--- src/rtl/bk_prefix_pipe_pkg.sv ---
// bk_prefix_pipe shared package: (g,p) lane type, combine operator,
// default widths and derived network sizes (positions, levels, stages).
package bk_prefix_pipe_pkg;

  localparam int DEF_WIDTH       = 64;
  localparam int DEF_LVL_PER_STG = 4;
  localparam int DEF_TAG_W       = 8;

  localparam int N = DEF_WIDTH + 1;
  localparam int U = $clog2(N);
  localparam int L = 2 * U;
  localparam int S = (L + DEF_LVL_PER_STG - 1) / DEF_LVL_PER_STG;

  typedef struct packed {
    logic g;
    logic p;
  } pg_t;

  // hi covers the more significant span, lo the span just below it
  function automatic pg_t pg_combine(pg_t hi, pg_t lo);
    pg_t r;
    r.g = hi.g | (hi.p & lo.g);
    r.p = hi.p & lo.p;
    return r;
  endfunction

endpackage

--- src/rtl/bk_prefix_pipe_if.sv ---
// bk_prefix_pipe handshake bundle: input side (in_valid/in_ready, a, b,
// cin, tag) and output side (out_valid/out_ready, p, g, tag).
interface bk_prefix_pipe_if #(
  parameter int WIDTH = 64,
  parameter int TAG_W = 8
);
  logic             in_valid;
  logic             in_ready;
  logic [WIDTH-1:0] a_i;
  logic [WIDTH-1:0] b_i;
  logic             cin_i;
  logic [TAG_W-1:0] tag_i;
  logic             out_valid;
  logic             out_ready;
  logic [WIDTH:0]   p_o;
  logic [WIDTH:0]   g_o;
  logic [TAG_W-1:0] tag_o;

  modport master (
    output in_valid, a_i, b_i, cin_i, tag_i, out_ready,
    input  in_ready, out_valid, p_o, g_o, tag_o
  );

  modport slave (
    input  in_valid, a_i, b_i, cin_i, tag_i, out_ready,
    output in_ready, out_valid, p_o, g_o, tag_o
  );
endinterface

--- src/rtl/bk_prefix_pipe_level.sv ---
// bk_prefix_level: one combinational level of the Brent-Kung network.
// pg_i/pg_o: NPOS lanes of (g,p). LEVEL 0 forms (a&b, a^b) from lanes
// carrying g=a, p=b; lane 0 already holds (cin, 0) and passes through.
module bk_prefix_level
  import bk_prefix_pipe_pkg::*;
#(
  parameter int NPOS  = 65,
  parameter int NUP   = 7,
  parameter int LEVEL = 0
) (
  input  pg_t [NPOS-1:0] pg_i,
  output pg_t [NPOS-1:0] pg_o
);

  for (genvar i = 0; i < NPOS; i++) begin : g_pos
    if (LEVEL == 0) begin : g_pg
      if (i == 0) begin : g_cin
        assign pg_o[i] = pg_i[i];
      end else begin : g_ab
        assign pg_o[i] = pg_t'{g: pg_i[i].g & pg_i[i].p,
                               p: pg_i[i].g ^ pg_i[i].p};
      end
    end else if (LEVEL <= NUP) begin : g_up
      localparam int D = 1 << (LEVEL - 1);
      if (((i + 1) % (2 * D)) == 0) begin : g_op
        assign pg_o[i] = pg_combine(pg_i[i], pg_i[i-D]);
      end else begin : g_thru
        assign pg_o[i] = pg_i[i];
      end
    end else begin : g_dn
      // span halves each down-sweep level: 2^(U-j), j = LEVEL-U
      localparam int SP = 1 << (2 * NUP - LEVEL);
      localparam int H  = SP / 2;
      if ((((i + 1) % SP) == H) && (i >= SP)) begin : g_op
        assign pg_o[i] = pg_combine(pg_i[i], pg_i[i-H]);
      end else begin : g_thru
        assign pg_o[i] = pg_i[i];
      end
    end
  end

endmodule

--- src/rtl/bk_prefix_pipe.sv ---
// bk_prefix_pipe: pipelined PG + Brent-Kung prefix for the adder.
// clk/rst (sync, active-high); bus: valid/ready in (a,b,cin,tag), out (p,g,tag).
module bk_prefix_pipe
  import bk_prefix_pipe_pkg::*;
#(
  parameter int WIDTH       = DEF_WIDTH,
  parameter int LVL_PER_STG = DEF_LVL_PER_STG,
  parameter int TAG_W       = DEF_TAG_W
) (
  input logic             clk,
  input logic             rst,
  bk_prefix_pipe_if.slave bus
);

  localparam int NP = WIDTH + 1;
  localparam int NU = $clog2(NP);
  localparam int NL = 2 * NU;
  localparam int NS = (NL + LVL_PER_STG - 1) / LVL_PER_STG;

  pg_t [NP-1:0]     raw;
  pg_t [NP-1:0]     lin  [NL];
  pg_t [NP-1:0]     lout [NL];
  logic [NP-1:0]    pv0;

  pg_t [NP-1:0]     grp_q [NS];
  logic [NP-1:0]    pv_q  [NS];
  logic [TAG_W-1:0] tag_q [NS];
  logic [NS-1:0]    vld_q;
  logic [NS-1:0]    vld_d;

  pg_t [NP-1:0]     gcap [NS];
  logic [NP-1:0]    pcap [NS];
  logic [TAG_W-1:0] tcap [NS];
  logic [NS-1:0]    src_v;
  logic [NS-1:0]    ld;
  logic [NS-1:0]    en;
  logic [NP-1:0]    gout;

  always_comb begin
    raw[0] = pg_t'{g: bus.cin_i, p: 1'b0};
    for (int i = 1; i < NP; i++) begin
      raw[i] = pg_t'{g: bus.a_i[i-1], p: bus.b_i[i-1]};
    end
    for (int i = 0; i < NP; i++) begin
      pv0[i]  = lout[0][i].p;
      gout[i] = grp_q[NS-1][i].g;
    end
  end

  // a level that starts a stage reads that stage's predecessor register
  for (genvar l = 0; l < NL; l++) begin : g_lvl
    if (l == 0) begin : g_src_in
      assign lin[l] = raw;
    end else if ((l % LVL_PER_STG) == 0) begin : g_src_reg
      assign lin[l] = grp_q[l/LVL_PER_STG-1];
    end else begin : g_src_chain
      assign lin[l] = lout[l-1];
    end
    bk_prefix_level #(
      .NPOS  (NP),
      .NUP   (NU),
      .LEVEL (l)
    ) u_lvl (
      .pg_i (lin[l]),
      .pg_o (lout[l])
    );
  end

  for (genvar k = 0; k < NS; k++) begin : g_stg
    localparam int END  = (k + 1) * LVL_PER_STG;
    localparam int LAST = ((END < NL) ? END : NL) - 1;
    assign gcap[k] = lout[LAST];
    if (k == 0) begin : g_first
      assign pcap[k]  = pv0;
      assign tcap[k]  = bus.tag_i;
      assign src_v[k] = bus.in_valid;
    end else begin : g_next
      assign pcap[k]  = pv_q[k-1];
      assign tcap[k]  = tag_q[k-1];
      assign src_v[k] = vld_q[k-1];
    end
  end

  // a stage may load when empty or when its successor loads
  always_comb begin
    logic nxt;
    nxt = bus.out_ready;
    for (int k = NS - 1; k >= 0; k--) begin
      nxt   = !vld_q[k] || nxt;
      ld[k] = nxt;
    end
    for (int k = 0; k < NS; k++) begin
      vld_d[k] = ld[k] ? src_v[k] : vld_q[k];
      en[k]    = ld[k] && src_v[k];
    end
  end

  always_ff @(posedge clk) begin
    if (rst) begin
      vld_q <= '0;
      for (int k = 0; k < NS; k++) begin
        grp_q[k] <= '0;
        pv_q[k]  <= '0;
        tag_q[k] <= '0;
      end
    end else begin
      vld_q <= vld_d;
      for (int k = 0; k < NS; k++) begin
        if (en[k]) begin
          grp_q[k] <= gcap[k];
          pv_q[k]  <= pcap[k];
          tag_q[k] <= tcap[k];
        end
      end
    end
  end

  assign bus.in_ready  = ld[0];
  assign bus.out_valid = vld_q[NS-1];
  assign bus.g_o       = gout;
  assign bus.p_o       = pv_q[NS-1];
  assign bus.tag_o     = tag_q[NS-1];

endmodule

--- src/flat_wrapper.sv ---
// flat-port wrapper written by rule: the top's interface ports become plain ports
module bk_prefix_pipe_flat import bk_prefix_pipe_pkg::*;
#(
  parameter int WIDTH       = DEF_WIDTH,
  parameter int LVL_PER_STG = DEF_LVL_PER_STG,
  parameter int TAG_W       = DEF_TAG_W
)
  (clk, rst, bus_in_valid, bus_a_i, bus_b_i, bus_cin_i, bus_tag_i, bus_out_ready, bus_in_ready, bus_out_valid, bus_p_o, bus_g_o, bus_tag_o);
  bk_prefix_pipe_if #(.WIDTH(WIDTH), .TAG_W(TAG_W)) bus_i ();
  input logic clk;
  input logic rst;
  input wire logic [$bits(bus_i.in_valid)-1:0] bus_in_valid;
  input wire logic [$bits(bus_i.a_i)-1:0] bus_a_i;
  input wire logic [$bits(bus_i.b_i)-1:0] bus_b_i;
  input wire logic [$bits(bus_i.cin_i)-1:0] bus_cin_i;
  input wire logic [$bits(bus_i.tag_i)-1:0] bus_tag_i;
  input wire logic [$bits(bus_i.out_ready)-1:0] bus_out_ready;
  output wire logic [$bits(bus_i.in_ready)-1:0] bus_in_ready;
  output wire logic [$bits(bus_i.out_valid)-1:0] bus_out_valid;
  output wire logic [$bits(bus_i.p_o)-1:0] bus_p_o;
  output wire logic [$bits(bus_i.g_o)-1:0] bus_g_o;
  output wire logic [$bits(bus_i.tag_o)-1:0] bus_tag_o;
  assign bus_i.in_valid = bus_in_valid;
  assign bus_i.a_i = bus_a_i;
  assign bus_i.b_i = bus_b_i;
  assign bus_i.cin_i = bus_cin_i;
  assign bus_i.tag_i = bus_tag_i;
  assign bus_i.out_ready = bus_out_ready;
  assign bus_in_ready = bus_i.in_ready;
  assign bus_out_valid = bus_i.out_valid;
  assign bus_p_o = bus_i.p_o;
  assign bus_g_o = bus_i.g_o;
  assign bus_tag_o = bus_i.tag_o;
  bk_prefix_pipe #(.WIDTH(WIDTH), .LVL_PER_STG(LVL_PER_STG), .TAG_W(TAG_W)) u_core (.clk(clk), .rst(rst), .bus(bus_i));
endmodule
--- config.mk ---
export PLATFORM = asap7
export DESIGN_NAME = bk_prefix_pipe_flat
export DESIGN_NICKNAME = d
export VERILOG_FILES = /design/src/rtl/bk_prefix_pipe_pkg.sv /design/src/rtl/bk_prefix_pipe_if.sv /design/src/rtl/bk_prefix_pipe_level.sv /design/src/rtl/bk_prefix_pipe.sv /design/src/flat_wrapper.sv
export SDC_FILE = /design/constraint.sdc
export NUM_CORES = 1
export LEC_CHECK = 0
export BUFFER_PORTS_ARGS = -buffer_cell BUFx2_ASAP7_75t_R
export CAP_MARGIN = 20
export CORE_MARGIN = 0.5
export CORE_UTILIZATION = 40
export CORNER = BC
export DETAILED_ROUTE_END_ITERATION = 16
export PLACE_DENSITY = 0.65
export SYNTH_ARGS = -nofsm -noshare
export SYNTH_HDL_FRONTEND = slang
export SYNTH_SLANG_ARGS = --single-unit
--- constraint.sdc ---
# times in ps, capacitances in fF
create_clock -name clk -period 230 [get_ports clk]
set_input_delay 46 -clock clk [delete_from_list [all_inputs] [get_ports clk]]
set_output_delay 46 -clock clk [all_outputs]
set_load 5 [all_outputs]
==> results of run 1 <==
[power by group through the flow]
stage               clock network [W]  logic (W)  registers, W
finish                        0.00306   0.000780       0.00432
global route                  0.00319   0.000813       0.00433
CTS                           0.00309   0.000781       0.00433
detailed placement                  0   0.000751       0.00447
global placement                    0   0.000742       0.00447
floorplan                           0   0.000573       0.00445
[state kept, by name (all words and copies together) (netlist names)]
register,cells
u_core.grp_q,335
u_core.tag_q,32
u_core.pv_q,251
u_core.vld_q,4
[through the flow]
stage / power (W) / util [%] / cell area (µm²)
3_3_place_gp: 0.00521 / 43.9 / 362
2_1_floorplan: 0.00503 / - / 333
3_5_place_dp: 0.00522 / 43.9 / 362
5_1_grt: 0.00833 / 46.3 / 382
4_1_cts: 0.00820 / 46.3 / 381
6_report: 0.00816 / 46.3 / 382
[cell families after synthesis]
logic type               synth area share (%)
AO/OA/AOI/OAI                            29.5
flip-flops                               54.5
buffers and inverters                    5.97
AND/OR/NAND/NOR                          6.04
XOR/XNOR                                 3.09
adder cells (fa/ha/maj)                 0.868
other                                  0.0131
[how the worst max path moves through the flow]
| stage | startpoint | end | slack (ps) |
|---|---|---|---|
| 2_1_floorplan | bus_out_ready | u_core.pv_q[0][12] | 31 |
| 4_1_cts | u_core.vld_q[1] | bus_in_ready | 0.8 |
| 3_3_place_gp | bus_out_ready | u_core.grp_q[0][34] | 1 |
| 6_report | u_core.vld_q[3] | bus_in_ready | 4 |
| 3_5_place_dp | bus_out_ready | u_core.grp_q[0][34] | -0.8 |
| 5_1_grt | u_core.vld_q[3] | bus_in_ready | -2 |
[cells in the final DEF, fill, tap and decap left out, types with 4 or more instances in the layout]
cell type | netlist | layout
AND2x2 | 34 | 34
AND3x1 | 15 | 15
AND4x1 | 8 | 8
AO21x1 | 37 | 34
AO221x1 | 6 | 6
AO22x1 | 8 | 8
AO32x1 | 4 | 4
AOI21x1 | 6 | 6
BUFx12 | 0 | 8
BUFx16f | 0 | 28
BUFx2 | 130 | 354
BUFx3 | 12 | 74
BUFx6f | 10 | 47
DFFHQNx1 | 622 | 622
INVx1 | 180 | 179
INVx3 | 0 | 5
MAJx2 | 22 | 22
NAND2x1 | 131 | 131
NOR2x1 | 10 | 10
OA211x2 | 139 | 139
OA21x2 | 78 | 78
OAI21x1 | 11 | 11
OAI22x1 | 453 | 453
OR2x2 | 11 | 11
XNOR2x2 | 8 | 8
XOR2x2 | 56 | 56
[routing by layer]
layer  share of wire, %  wire length (µm)  GRT usage, %
M2                   42              2810          21.6
M3                   49              3240          17.8
M4                  5.4               358          1.31
M5                  3.4               229          2.14
M6                    0                 0             0
M7                    0                 0             0
[synthesized netlist by cell type]
cell type	n	area, µm²
DFFHQNx1	622	181
OAI22x1	453	66.0
INVx1	180	7.87
OA211x2	139	16.2
NAND2x1	131	11.5
BUFx2	130	9.48
OA21x2	78	7.96
XOR2x2	56	8.98
AO21x1	37	3.24
AND2x2	34	2.97
MAJx2	22	2.89
AND3x1	15	1.31
BUFx3	12	1.05
OAI21x1	11	1.28
OR2x2	11	0.962
BUFx6f	10	1.46
NOR2x1	10	0.875
AND4x1	8	0.816
AO22x1	8	1.05
XNOR2x2	8	1.28
AO221x1	6	0.875
AOI21x1	6	0.700
OR3x1	6	0.525
AO32x1	4	0.467
OR5x1	4	0.467
OR4x1	3	0.306
AND2x4	1	0.146
AND5x1	1	0.117
AOI211x1	1	0.175
NAND2x2	1	0.146
OA22x2	1	0.146
TIELOx1	1	0.0437
[area by class of cell]
type | count | area (µm²) | area share, %
Tie cell | 1 | 0.0437 | 0.0115
Sequential cell | 622 | 181 | 47.5
Timing Repair Buffer | 473 | 39.0 | 10.2
Multi-Input combinational cell | 1055 | 132 | 34.5
Clock inverter | 12 | 1.60 | 0.420
Clock buffer | 44 | 12.5 | 3.28
Inverter | 180 | 7.89 | 2.07
Tap cell | 266 | 7.76 | 2.03
[worst max-delay path, cell delays in order (launching register included)]
cell      delay, ps
DFFHQNx1         39
OR5x2            42
BUFx6f           16
[timing repair]
action	CTS	global route
endpoints found under the setup margin	1	1
endpoints found under the hold margin	41	2
setup buffers	5	0
resized for setup	4	0
pin swaps	1	1
hold buffers	70	4
cloned	0	0
==> metrics.md, run 1 <==
| Metric | Value |
|---|---|
| Final Instance Count excl. Fillers | `around 2700` |
| First-pass GRT wire length | `about 10000 µm` |
| Clock network power share | `37.5%` |
| Layout cell share with drive strength beyond 1 | `37.2%` |
| Routed via count | `between 20000 and 25000` |
| Worst Hold End | `u_core.grp_q[0][7]` |
| Initial Utilization | `40.4%` |
| CP arrival | `about 180 ps` |
| Die area | `between 800 and 900 µm²` |
| RR Endpoint | `u_core.grp_q[0][34]` |
| Int Power | `0.00618 W` |
| FF+latch count, synth | `622` |
| MaxCap Viol Count | `0` |
| Crit Path Max Fanout | `2` |
| Clock Path Buffers | `3` |
| RSZ-0062 raised after global routing | `yes` |
| Mean Syn Cell Area | `between 0.15 and 0.2 µm²` |
| Largest net degree at the start of global routing | `66` |
| Dpl cells | `2518` |
| Core ar. | `824 µm²` |
| Crit path launch type | `register` |
| Hold depth | `3` |
| Hold_ws | `between 1.5 and 2 ps` |
| P_sw | `0.00198 W` |
| Crit Reg-Reg Startpoint | `u_core.vld_q[3]` |
| Via density | `7.61` |
| Total track usage | `8.79%` |
| Total CTS buffers | `31` |
| WL per Instance | `2.50 µm` |
| Via count of the first global-routing pass | `between 15000 and 20000` |
| Hold_sp | `bus_a_i[2]` |
| Drt pass-1 iters | `4` |
| # diodes | `0` |
| P_leak | `225 nW` |
| Worst slew pin tran | `between 100 and 150 ps` |
| Relative slew margins | `64.1%` |
| Status | `finished, final reports clean` |
| Final Hold Vio Count | `0` |
| Post-synth cell types | `32` |
| R2R setup slack | `10 ps` |
| Final number of setup-violating endpoints | `0` |
| Filler cells | `3774` |
| CTS tree | `done` |
| Clock sink count | `622` |
| Slack of the critical path | `4.24 ps` |
| Syn_nets | `2151` |
| WP data required | `184 ps` |
| Setup Crit Path Kind | `reg2out` |
| I/O Buffers | `279` |
| Register area share after synthesis | `54.5%` |
| Htree depth | `1` |
| GP Congestion | `roughly 0.56` |
| Clk slew on worst S/H paths | `16 ps` |
| Setup TNS | `0 ps` |
| DP Worst Slack | `-0.813 ps` |
| DP HPWL | `slightly below 5000 µm` |
| Sequential share of power | `53.0%` |
| Critical path capture point type | `primary output` |
| R2r worst-path depth | `7` |
| Ports | `281` |
| Pwr Density | `~21000 mW/mm²` |
| Initial DRC count | `478` |
| GRT overflow | `0` |
| Area grow syn2layout | `14.8%` |
| Antenna Nets Post-Route | `0` |
| Skew-Pair Late Insertion Delay | `between 80 and 90 ps` |
| Layout Nets | `2505` |
| Clock Tree Root | `BUFx8` |
| Synthesized area | `333 µm²` |
| Synth Instances | `2010` |
| Max-slew violations | `0` |
| Die width | `29.8 µm` |
| Hold Crit Class | `in2reg` |
| Total wire length | `6640 µm` |
| Max Fclk | `4430 MHz` |
| Combinational share of power | `9.6%` |
| Min cycle time layout | `226 ps` |
| Skew final | `approximately 11 ps` |
| Peak VDD IR | `around 9.1 mV` |
| Die Height | `29.8 µm` |
| Row count | `106` |
| Yosys warns | `1` |
| Final period util | `98.2%` |
| DR DRC count | `0` |
| Sw Share | `approximately 24%` |
Note: power is estimated with default switching activity, not from simulation.
==> run 2, diff against run 1 <==
--- a/config.mk
+++ b/config.mk
@@ -11,7 +11,8 @@
 export CORE_UTILIZATION = 40
 export CORNER = BC
 export DETAILED_ROUTE_END_ITERATION = 16
-export PLACE_DENSITY = 0.65
+export PLACE_DENSITY_LB_ADDON = 0.12
+export SLEW_MARGIN = 20
 export SYNTH_ARGS = -nofsm -noshare
 export SYNTH_HDL_FRONTEND = slang
 export SYNTH_SLANG_ARGS = --single-unit
==> run 2 against run 1 <==
  * Critical path depth is the same
  * Final cell count shrank 2.5%
  * Clock skew shrank 2.3 ps
  * Total power grew 0.33%
  * Core utilization shrank 0.54 points
  * Maximum frequency grew 1.9%
  * Flip-flop and latch count is the same
  * Wire length grew 2.0%
  * Combinational power shrank 3.1%
  * Clock power grew 1%
  * Largest power group unchanged
==> metrics.md, run 2 (synthesis gave the netlist of run 1 again) <==
| Metric | Value |
|---|---|
| Peak VDD IR | `7.08 mV (-22%)` |
| Antenna Nets Post-Route | `0 (unchanged)` |
| Pwr Density | `21700 mW/mm² (+1.5%)` |
| Final period util | `96.3% (-1.8 points)` |
| Initial Utilization | `40.4% (unchanged)` |
| CTS tree | `done` |
| Die width | `29.8 µm (unchanged)` |
| Final number of setup-violating endpoints | `0 (unchanged)` |
| P_sw | `0.00197 W (-0.27%)` |
| Status | `finished, final reports clean` |
| Most frequent cells in the layout | `DFFHQNx1 (622), OAI22x1 (453), BUFx2 (300)` |
| Max FFs per register | `335 (unchanged)` |
| Crit path launch type | `register` |
| Ports | `281 (unchanged)` |
| Finished Cell Area | `377 µm² (-1.2%)` |
| Area grow syn2layout | `13.4%` |
| # diodes | `0 (unchanged)` |
| Sequential share of power | `52.9% (about the same)` |
| I/O Buffers | `279 (unchanged)` |
| Crit Path Max Fanout | `3 (+1)` |
| Via density | `7.71 (+1.2%)` |
| Crit path cell chain | `OR5x2 > BUFx3` |
| Die Height | `29.8 µm (unchanged)` |
| P_leak | `223 nW (-0.94%)` |
| CP peak stage delay | `43 ps (about the same)` |
| Die area | `890 µm² (unchanged)` |
| Row count | `106 (unchanged)` |
| Clock sink count | `622 (unchanged)` |
| GRT overflow | `0 (unchanged)` |
| Core ar. | `824 µm² (unchanged)` |
| Max-slew violations | `0 (unchanged)` |
| Routed via count | `19933 (-1.3%)` |
| MaxCap Viol Count | `0 (unchanged)` |
| Most common cell after layout, fill and taps aside | `DFFHQNx1` |
| Total CTS buffers | `34 (+9.7%)` |
| DR DRC count | `0 (unchanged)` |
| Worst slew pin tran | `251 ps (+136 ps)` |
| Most flops, register | `u_core.grp_q` |
| Via count of the first global-routing pass | `18664 (-2.6%)` |
| Initial DRC count | `466 (-2.5%)` |
| Max Fclk | `4510 MHz (+1.9%)` |
| Post-route M2 wirelength | `2910 µm (+3.6%)` |
| Critical path capture point type | `primary output` |
| Drt pass-1 iters | `4 (unchanged)` |
| Htree depth | `2 (+1)` |
| Slowest-stage cell, CP | `DFFHQNx1` |
| Skew final | `8.21 ps (-2.33 ps)` |
| Tot Pwr | `0.00819 W (+0.33%)` |
| WL per Instance | `2.62 µm (+4.6%)` |
| Setup TNS | `0 ps (unchanged)` |
| Largest net degree at the start of global routing | `145 (+120%)` |
| DP Area | `361 µm² (-0.12%)` |
| Layout cell share with drive strength beyond 1 | `35.4% (-1.8 points)` |
| DP HPWL | `4860 µm (-1.4%)` |
| Total track usage | `9.02% (+0.23 points)` |
| Sw Share | `24.1% (-0.15 points)` |
| CP arrival | `176 ps (-4 ps)` |
| Clock network power share | `37.9% (+0.4 points)` |
| Layout Nets | `2437 (-2.7%)` |
| First-pass GRT wire length | `10400 µm (+0.87%)` |
| Combinational share of power | `9.2% (-0.4 points)` |
| Clock Tree Root | `BUFx8` |
| RSZ-0062 raised after global routing | `no` |
| Clock Path Buffers | `3 (unchanged)` |
| Final Hold Vio Count | `0 (unchanged)` |
| GP Congestion | `0.552 (-2.4%)` |
| Int Power | `0.00622 W (+0.53%)` |
| M4 WL | `343 µm (-4.2%)` |
| Min cycle time layout | `222 ps (-4.22 ps)` |
| Skew-Pair Late Insertion Delay | `73 ps (-10 ps)` |
| Setup Crit Path Kind | `reg2out` |
| Clk slew on worst S/H paths | `17 ps (about the same)` |
| Total wire length | `6770 µm (+2.0%)` |
| Largest registers | `u_core.grp_q (335), u_core.pv_q (251), u_core.tag_q (32)` |
| WP data required | `184 ps (about the same)` |
| Hold Crit Class | `in2reg` |
| Utilization after layout | `45.8% (-0.54 points)` |
| Relative slew margins | `21.5% (-43 points)` |
| DR WL M3 | `3260 µm (+0.49%)` |
run 2: worst max-delay path, delay by kind of cell (launching register included):
family	cells	cell delay (ps)
buf+inv	1	19
flops	1	43
simple gates	1	39
run 2: per-stage QoR:
stage / hold slack (ps) / setup slack, ps / instances
floorplan: 33.4 / 30.7 / 2010
global placement: 34.2 / 0.413 / 2505
detailed placement: 34.5 / -0.323 / 2505
CTS: 0.604 / 0.687 / 2585
global route: 1.54 / 1.53 / 2586
finish: 4.83 / 8.46 / 2586
run 2: final timing paths:
kind | endpoint | start | cells after the start | slack [ps]
setup reg to reg | u_core.grp_q[0][517] | u_core.vld_q[3] | 6 | 11
hold / removal | u_core.tag_q[0][7] | bus_tag_i[7] | 3 | 5
hold reg to reg | u_core.grp_q[0][243] | u_core.grp_q[0][113] | 1 | 30
setup / recovery | bus_in_ready | u_core.vld_q[0] | 2 | 8
run 2: cell type report:
class | instances | area, µm²
fillers | 3833 | 446
flip-flops and latches | 622 | 181
multi-input cells | 1055 | 132
repair buffers | 402 | 34.2
clock buffers | 52 | 13.4
inverters | 180 | 7.89
well taps | 266 | 7.76
clock inverters | 8 | 1.01
tie cells | 1 | 0.0437
run 2: metal layers:
layer,up-vias,share of wire (%),GRT usage (%)
M1,7736,-,-
M2,11214,43,21.8
M5,2,3.8,2.47
M7,-,0,0
M6,0,0,0
M4,238,5.1,1.83
M3,743,48,18.0
run 2: what timing repair did:
action                                  in CTS  in global routing
hold endpoints to repair                    14                  0
setup buffers                                2                  1
hold buffers                                18                  0
endpoints found under the setup margin       1                  1
resized for setup                            1                  1
pin swaps                                    1                  0
run 2: power groups by stage:
stage               Sequential, W  Combinational, W  Clock [W]
floorplan                 0.00445          0.000573          0
global placement          0.00447          0.000744          0
detailed placement        0.00447          0.000749          0
CTS                       0.00434          0.000757    0.00314
global route              0.00433          0.000790    0.00324
finish                    0.00433          0.000756    0.00310
